==> config.mk <==
export PLATFORM = asap7
export DESIGN_NAME = microsequencer_flat
export DESIGN_NICKNAME = d
export VERILOG_FILES = /design/src/rtl/microsequencer_if.sv /design/src/rtl/microsequencer.sv /design/src/flat_wrapper.sv
export SDC_FILE = /design/constraint.sdc
export NUM_CORES = 1
export LEC_CHECK = 0
export BUFFER_PORTS_ARGS = -buffer_cell BUFx2_ASAP7_75t_R
export CAP_MARGIN = 0
export CORE_ASPECT_RATIO = 0.6
export CORE_MARGIN = 1
export CORE_UTILIZATION = 45
export CORNER = WC
export DETAILED_ROUTE_END_ITERATION = 8
export GPL_TIMING_DRIVEN = 0
export PLACE_DENSITY_LB_ADDON = 0.1
export SKIP_CTS_REPAIR_TIMING = 1
export SLEW_MARGIN = 20
export SYNTH_ARGS = -nofsm -noshare
export SYNTH_HDL_FRONTEND = slang
export SYNTH_SLANG_ARGS = --single-unit
==> constraint.sdc <==
# times in ps, capacitances in fF
create_clock -name clk -period 1168 [get_ports clk]
set_input_delay 116.8 -clock clk [delete_from_list [all_inputs] [get_ports clk]]
set_output_delay 116.8 -clock clk [all_outputs]
set_load 5 [all_outputs]
==> src/rtl/microsequencer_if.sv <==
// Sequencing bus between the microstore/control side and the microsequencer.
// The master drives the ROM sequencing fields and status inputs; the slave returns uPC and stack status.
interface microsequencer_if #(
    parameter int unsigned AW = 7
);
    logic          stall;
    logic [2:0]    ns;
    logic          inv;
    logic [1:0]    cs;
    logic [AW-1:0] cr_addr;
    logic [AW-1:0] enc_addr;
    logic          moc;
    logic          cond_pass;
    logic          irq_req;
    logic [AW-1:0] index;
    logic [2:0]    stk_depth;
    logic          stk_err;
    logic          timeout;

    modport master (
        output stall, ns, inv, cs, cr_addr, enc_addr, moc, cond_pass, irq_req,
        input  index, stk_depth, stk_err, timeout
    );

    modport slave (
        input  stall, ns, inv, cs, cr_addr, enc_addr, moc, cond_pass, irq_req,
        output index, stk_depth, stk_err, timeout
    );
endinterface

==> src/rtl/microsequencer.sv <==
// Microprogram counter with next-address select, a small return stack and a wait watchdog.
// index is registered; the combinational ROM word at index steers the next edge.
module microsequencer #(
    parameter int unsigned AW         = 7,
    parameter int unsigned STK_DEPTH  = 4,
    parameter int unsigned WAIT_MAX   = 255,
    parameter int unsigned FETCH_ADDR = 0,
    parameter int unsigned FAULT_ADDR = 0
) (
    input  logic                    clk,
    input  logic                    reset_n,
    microsequencer_if.slave         sif
);
    localparam int unsigned PW = (STK_DEPTH > 1) ? $clog2(STK_DEPTH) : 1;
    localparam int unsigned DW = $clog2(STK_DEPTH + 1);
    localparam int unsigned WW = $clog2(WAIT_MAX + 1);

    localparam logic [AW-1:0] FETCH_A = AW'(FETCH_ADDR);
    localparam logic [AW-1:0] FAULT_A = AW'(FAULT_ADDR);

    typedef enum logic [2:0] {
        NS_ENC   = 3'b000,
        NS_FETCH = 3'b001,
        NS_INC   = 3'b010,
        NS_BR    = 3'b011,
        NS_BRENC = 3'b100,
        NS_WAIT  = 3'b101,
        NS_CALL  = 3'b110,
        NS_RET   = 3'b111
    } ns_e;

    logic [AW-1:0]                 index_q, index_d;
    logic [DW-1:0]                 dep_q, dep_d;
    logic [STK_DEPTH-1:0][AW-1:0]  stk_q;
    logic [WW-1:0]                 wcnt_q, wcnt_d;
    logic                          err_q, err_d;
    logic                          to_q, to_d;

    logic                          push;
    logic [AW-1:0]                 inc;
    logic [DW-1:0]                 top;
    logic                          cond_sel, c;
    logic                          full, empty;
    ns_e                           ns;

    assign ns    = ns_e'(sif.ns);
    assign inc   = index_q + 1'b1;
    assign top   = dep_q - 1'b1;
    assign full  = (dep_q == DW'(STK_DEPTH));
    assign empty = (dep_q == '0);

    // Full decode of cs keeps unused inputs from leaking X into c.
    always_comb begin
        cond_sel = 1'b1;
        case (sif.cs)
            2'b00:   cond_sel = 1'b1;
            2'b01:   cond_sel = sif.moc;
            2'b10:   cond_sel = sif.cond_pass;
            default: cond_sel = sif.irq_req;
        endcase
    end

    assign c = cond_sel ^ sif.inv;

    always_comb begin
        index_d = index_q;
        dep_d   = dep_q;
        wcnt_d  = wcnt_q;
        err_d   = err_q;
        to_d    = to_q;
        push    = 1'b0;
        if (!sif.stall) begin
            wcnt_d = '0;
            case (ns)
                NS_ENC:   index_d = sif.enc_addr;
                NS_FETCH: index_d = FETCH_A;
                NS_INC:   index_d = inc;
                NS_BR:    index_d = c ? sif.cr_addr : inc;
                NS_BRENC: index_d = c ? sif.enc_addr : inc;
                NS_WAIT: begin
                    // A satisfied condition always wins over an expiring watchdog.
                    if (c) begin
                        index_d = inc;
                    end else if (wcnt_q == WW'(WAIT_MAX - 1)) begin
                        index_d = FAULT_A;
                        to_d    = 1'b1;
                    end else begin
                        wcnt_d  = wcnt_q + 1'b1;
                    end
                end
                NS_CALL: begin
                    index_d = sif.cr_addr;
                    if (full) begin
                        err_d = 1'b1;
                    end else begin
                        push  = 1'b1;
                        dep_d = dep_q + 1'b1;
                    end
                end
                default: begin
                    if (empty) begin
                        err_d   = 1'b1;
                        index_d = FAULT_A;
                    end else begin
                        index_d = stk_q[top[PW-1:0]];
                        dep_d   = top;
                    end
                end
            endcase
        end
    end

    always_ff @(posedge clk or negedge reset_n) begin
        if (!reset_n) begin
            index_q <= FETCH_A;
            dep_q   <= '0;
            wcnt_q  <= '0;
            err_q   <= 1'b0;
            to_q    <= 1'b0;
            stk_q   <= '0;
        end else begin
            index_q <= index_d;
            dep_q   <= dep_d;
            wcnt_q  <= wcnt_d;
            err_q   <= err_d;
            to_q    <= to_d;
            if (push)
                stk_q[dep_q[PW-1:0]] <= inc;
        end
    end

    // A full 8-deep stack cannot be shown in 3 bits; report it saturated.
    logic [3:0] dep4;
    assign dep4          = 4'(dep_q);
    assign sif.stk_depth = (dep4 > 4'd7) ? 3'd7 : dep4[2:0];
    assign sif.index     = index_q;
    assign sif.stk_err   = err_q;
    assign sif.timeout   = to_q;

endmodule

==> src/flat_wrapper.sv <==
// flat-port wrapper written by rule: the top's interface ports become plain ports
module microsequencer_flat 
#(
    parameter int unsigned AW         = 7,
    parameter int unsigned STK_DEPTH  = 4,
    parameter int unsigned WAIT_MAX   = 255,
    parameter int unsigned FETCH_ADDR = 0,
    parameter int unsigned FAULT_ADDR = 0
)
  (clk, reset_n, sif_stall, sif_ns, sif_inv, sif_cs, sif_cr_addr, sif_enc_addr, sif_moc, sif_cond_pass, sif_irq_req, sif_index, sif_stk_depth, sif_stk_err, sif_timeout);
  microsequencer_if #(.AW(AW)) sif_i ();
  input  logic clk;
  input  logic reset_n;
  input wire logic [$bits(sif_i.stall)-1:0] sif_stall;
  input wire logic [$bits(sif_i.ns)-1:0] sif_ns;
  input wire logic [$bits(sif_i.inv)-1:0] sif_inv;
  input wire logic [$bits(sif_i.cs)-1:0] sif_cs;
  input wire logic [$bits(sif_i.cr_addr)-1:0] sif_cr_addr;
  input wire logic [$bits(sif_i.enc_addr)-1:0] sif_enc_addr;
  input wire logic [$bits(sif_i.moc)-1:0] sif_moc;
  input wire logic [$bits(sif_i.cond_pass)-1:0] sif_cond_pass;
  input wire logic [$bits(sif_i.irq_req)-1:0] sif_irq_req;
  output wire logic [$bits(sif_i.index)-1:0] sif_index;
  output wire logic [$bits(sif_i.stk_depth)-1:0] sif_stk_depth;
  output wire logic [$bits(sif_i.stk_err)-1:0] sif_stk_err;
  output wire logic [$bits(sif_i.timeout)-1:0] sif_timeout;
  assign sif_i.stall = sif_stall;
  assign sif_i.ns = sif_ns;
  assign sif_i.inv = sif_inv;
  assign sif_i.cs = sif_cs;
  assign sif_i.cr_addr = sif_cr_addr;
  assign sif_i.enc_addr = sif_enc_addr;
  assign sif_i.moc = sif_moc;
  assign sif_i.cond_pass = sif_cond_pass;
  assign sif_i.irq_req = sif_irq_req;
  assign sif_index = sif_i.index;
  assign sif_stk_depth = sif_i.stk_depth;
  assign sif_stk_err = sif_i.stk_err;
  assign sif_timeout = sif_i.timeout;
  microsequencer #(.AW(AW), .STK_DEPTH(STK_DEPTH), .WAIT_MAX(WAIT_MAX), .FETCH_ADDR(FETCH_ADDR), .FAULT_ADDR(FAULT_ADDR)) u_core (.clk(clk), .reset_n(reset_n), .sif(sif_i));
endmodule
* After elaboration in Yosys (flattened, before gate mapping) *
Index checks and enable logic that the tools add are counted.

storage, ports and cells
  flip-flop bits (word level) = 48
  input bits = 26
  logic and storage cells = 70

cells by class
  equality and inequality tests = 14
  reductions and logical operators = 10
  $add $sub $neg = 4
  order comparisons = 4
  bitwise logic cells = 4
  muxes and demuxes = 25

operators by type and width
  cell                                                 count
  2-to-1 mux 7 bit                                     7
  case mux 7 bit (7 select lines)                      1
  bitwise mux 28 bit                                   1
  2-to-1 mux 8 bit                                     3
  binary-select mux 7 bit (select 2 bit)               1
  demux 7 bit (select 2 bit)                           1
  == test 3 bit (second input constant)                4
  AND reduction 4 bit                                  3
  2-to-1 mux 3 bit                                     3
  adder 8 x 1 -> 8 bit (second input constant)         1
  == test 8 bit (second input constant)                1
  adder 7 x 1 -> 7 bit (second input constant)         1
  == test 3 x 2 -> 1 bit (second input constant)       2
  logical NOT 3 bit                                    2
  < comparator 2 x 3 -> 1 bit (second input constant)  2
  case mux 3 bit (2 select lines)                      1
  OR reduction 6 bit                                   1
  2-to-1 mux 1 bit                                     5
  != test 2 bit (second input constant)                2
  adder 3 x 1 -> 3 bit (second input constant)         1
  == test 3 x 1 -> 1 bit (second input constant)       1
  > comparator 3 bit (second input constant)           1
  != test 3 x 1 -> 1 bit (second input constant)       1
  inverter 1 bit                                       3
  other kinds (12)                                     12

* Depth between registers and ports, before layout *
  depth in word-level cells = 5
  depth in mapped cells = 7
  gate-level depth less buffers = 6

* Worst setup path after synthesis *
No wires, ideal clock.

  path type = input to register
  start point = in sif_stall
  end point = reg u_core.wcnt_q[7]
  slack = 696.8 ps
  required time = 1134.9 ps
  arrival time = 438.1 ps
  setup time = 33.1 ps
  path buffers = 1
  stages = 7
  cell sequence = BUFx6f -> OR3x1 -> OR2x2 -> OR3x1 -> OR3x1 -> XOR2x2 -> AND2x4

RTL lines
  element               RTL line               source
  from (decl)           flat_wrapper.sv:14     input wire logic [$bits(sif_i.stall)-1:0] sif_stall;
  to (signal assigned)  microsequencer.sv:124  wcnt_q <= wcnt_d;
  to (decl)             microsequencer.sv:35   logic [WW-1:0] wcnt_q, wcnt_d;

* Final worst setup path *
  start point = reg u_core.wcnt_q[1]
  end point = reg u_core.wcnt_q[7]

between the ends
  word-level cells in the longest chain between the ends = 4
  elaborated cells on any way between the ends = 5

ends and longest elaborated chain
  element                                                       RTL line                                    source
  adder 8 x 1 -> 8 bit / == test 8 bit (equally long branches)  microsequencer.sv:88, microsequencer.sv:84
  2-to-1 mux 8 bit *                                            microsequencer.sv:84                        end else if (wcnt_q == WW'(WAIT_MAX - 1)) begin
  2-to-1 mux 8 bit *                                            microsequencer.sv:82                        if (c) begin
  2-to-1 mux 8 bit *                                            microsequencer.sv:74                        case (ns)

Mark *: on every way between the ends. The rest lies on a longest branch, timed or not.
A chain may end at the register's enable or synchronous reset.

==> out/qor.yml <==
fp.dieH_um: 9.60
cpPeakStageDelay_ps: 128
maxSlewHeadroom_pct: 59.9
avgSynthCellArea_um2: 0.143
ys_ff_latch: 48
grt_max_degree: 23
min_path_type: "in2async"
die_w_um: 14.7
highest_layer: "M5"
hold_ws_ps: 22.0
drive_gt1_share_pct: 40.3
fill_cells: 512
synth_compound_area_share_pct: 24.0
grt_pass1_wl_um: 1400
ir_drop_mv: 0.889
period_share_pct: 40.3
clock-sinks: 48
crit_chain: "OR3x1, OR2x2, OR3x1, OR3x1, XOR2x2, AND2x4"
synth_cells: 304
status: "finished clean"
fin_crit_ps: 471
die-area_um2: 141
cts_root_buf: "BUFx4"
vias: 3110
crit_top_cell: "OR3x1"
portBuffers: 34
num_rows: 27
grt_overflow: 0
utilization_pct: 55.1
diodes: 0
drt-m2-wl_um: 406
routedWlPerCell_um: 1.98
clock_skew_ps: 5.00
hold_viol: 0
initialDrtViolationCount: 57
drc_errors: 0
power.share.sequential_pct: 38.7
ys_async_sr_fraction_pct: 100
p_comb_share_pct: 48.2
fin_cells: 449
netlist-cell-type-count: 33
tightest_slew_ps: 128
drv_cap: 0
track_usage_pct: 8.08
dr.pass1.iters: 2
htree_levels: 2
power_per_cell_area_mw_per_mm2: 3290
initial_core_util_pct: 47.0
p_sw_mw: 0.0602
first_global_vias: 2816
worst_slack_ps: 697
p_sw_share_pct: 36.1
fmax_ghz: 2.12
rsz0062_at_grt: "false"
ys_seq_area_share_pct: 42.0
fin_tns_setup_ps: 0
cts_buffers: 5
critPathLaunchType: "flop"
worstPathRequired_ps: 1230
power_leakage_nw: 479
setup_viol: 0
synth_xor_area_share_pct: 4.07
nNetsFinal: 420
preCtsSetupSlack_ps: 666
synth_ff_type: "DFFASRHQNx1"
yosys.area_share.simple_pct: 23.3
insertion_delay_ps: 84
ys.warnings.count: 1
dp.cells: 441
vias_per_cell: 6.93
syn_area_um2: 43.3
crit_slowest_cell: "DFFASRHQNx1"
gp_congestion: 0.539
core_area_um2: 92.1
ant_nets: 0
crit_type: "reg2reg"
syn_to_final_growth_pct: 17.2
totalWireLength_um: 891
endpoint_kind: "flop"
synth_comb_area_leader: "compound AO/OA/AOI/OAI gates"
yosys.area_share.adder_pct: 0
cts_tree: "done"
path_max_fanout: 4
worstPathArrival_ps: 533
clkPwrFrac_pct: 13.1
io_pins: 38
cts_buffer_depth: 2
dr_wl_m4_um: 91
dr_wl_m3_um: 376
clk_pin_slew_ps: 41
final_max_slew_viol_count: 0
p_int_mw: 0.106
place.detailed.hpwl_um: 685
==> synth_stat cells (all sizes together) (2+ instances only) <==
| cell type | number | area [um2] |
|---|---|---|
| OA31 | 7 | 1.53 |
| INV | 33 | 1.46 |
| OR3 | 19 | 1.66 |
| AOI211 | 2 | 0.350 |
| NOR2 | 5 | 0.496 |
| OAI21 | 5 | 0.583 |
| OA211 | 13 | 1.52 |
| BUF | 15 | 1.36 |
| AO21 | 8 | 0.700 |
| XNOR2 | 8 | 1.28 |
| OR2 | 6 | 0.525 |
| AND3 | 8 | 0.700 |
| OR4 | 6 | 0.627 |
| AND2 | 15 | 1.37 |
| XOR2 | 3 | 0.481 |
| DFFASRHQN | 48 | 18.2 |
| NAND2 | 50 | 4.43 |
| AO221 | 6 | 0.875 |
| OA21 | 41 | 4.18 |
==> cell families (layout without fill, tap and decap cells) <==
family / after synthesis / count (layout)
xor+xnor: 11 / 11
compound gates: 86 / 86
buf+inv: 48 / 92
other cells: 1 / 48
flops: 48 / 48
simple gates: 110 / 110
==> worst max-delay path, delay by kind of cell, from the launching register on <==
kind | cells | cell delay (ps)
flip-flops | 1 | 128
XOR/XNOR | 1 | 54
AND/OR/NAND/NOR | 5 | 264
==> stage by stage <==
step / cell area [um2] / total power [mW]
2_1_floorplan: 45.4 / 0.133
3_3_place_gp: 49.4 / 0.145
3_5_place_dp: 50.0 / 0.146
4_1_cts: 50.8 / 0.168
5_1_grt: 50.8 / 0.173
6_report: 50.8 / 0.167
==> routing by layer <==
layer  GRT usage (%)  up-vias
M6                 0        0
M1                 -     1159
M4              2.59       22
M7                 0        -
M3              14.0      167
M2              21.2     1762
M5              1.76        0
==> placed cells by master (no fill, tap or decap), types with 4 or more instances in the layout <==
master,synthesis,final
BUFx3,5,6
AO21x1,8,8
TIEHIx1,1,48
OR2x2,6,6
BUFx2,7,41
OA211x2,13,13
NAND2x1,49,49
OA21x2,41,41
OR4x1,5,5
INVx1,32,32
AND2x2,14,14
XNOR2x2,8,8
OAI21x1,5,5
OA31x2,7,7
NOR2x1,4,4
OR3x1,19,19
DFFASRHQNx1,48,48
AND3x1,8,8
AO221x1,6,6
BUFx4,0,5
==> power groups by stage <==
stage / clock network [mW] / registers [mW] / logic, mW
6_report: 0.0218 / 0.0646 / 0.0805
2_1_floorplan: 0 / 0.0647 / 0.0680
5_1_grt: 0.0232 / 0.0655 / 0.0841
3_3_place_gp: 0 / 0.0658 / 0.0794
4_1_cts: 0.0223 / 0.0647 / 0.0807
3_5_place_dp: 0 / 0.0658 / 0.0803
==> flip-flops by register name, indices dropped and copies added (netlist names) <==
| signal | cells |
|---|---|
| u_core.dep_q | 3 |
| u_core.stk_q | 28 |
| u_core.sif.timeout | 1 |
| u_core.sif.stk_err | 1 |
| u_core.wcnt_q | 8 |
| u_core.sif.index | 7 |
==> final timing paths <==
| check | cells after the start | startpoint | slack, ps | to |
|---|---|---|---|---|
| worst min register to register | 2 | u_core.sif.stk_err$_DFFE_PN0P_ | 98 | u_core.sif.stk_err$_DFFE_PN0P_ |
| max in group asynchronous | 3 | reset_n | 1024 | u_core.dep_q[0]$_DFFE_PN0P_ |
| worst min-delay path | 1 | reset_n | 22 | u_core.stk_q[18]$_DFFE_PN0P_ |
| min in group clk | 3 | sif_stall | 68 | u_core.wcnt_q[1]$_DFFE_PN0N_ |
| worst max-delay path | 6 | u_core.wcnt_q[1]$_DFFE_PN0N_ | 697 | u_core.wcnt_q[7]$_DFFE_PN0N_ |
| worst max register to register | 6 | u_core.wcnt_q[1]$_DFFE_PN0N_ | 697 | u_core.wcnt_q[7]$_DFFE_PN0N_ |
==> layout make-up <==
class / count / area (um2) / share of cell area (%)
plain buffers: 15 / 1.36 / 2.67
clock buffers: 7 / 0.758 / 1.49
inverters: 33 / 1.46 / 2.87
clock inverters: 1 / 0.0875 / 0.172
tie cells: 48 / 2.10 / 4.13
flip-flops and latches: 48 / 18.2 / 35.8
multi-input cells: 207 / 22.3 / 43.9
repair buffers: 36 / 2.99 / 5.88
well taps: 54 / 1.57 / 3.10
Power figures use the tool's default switching activity.
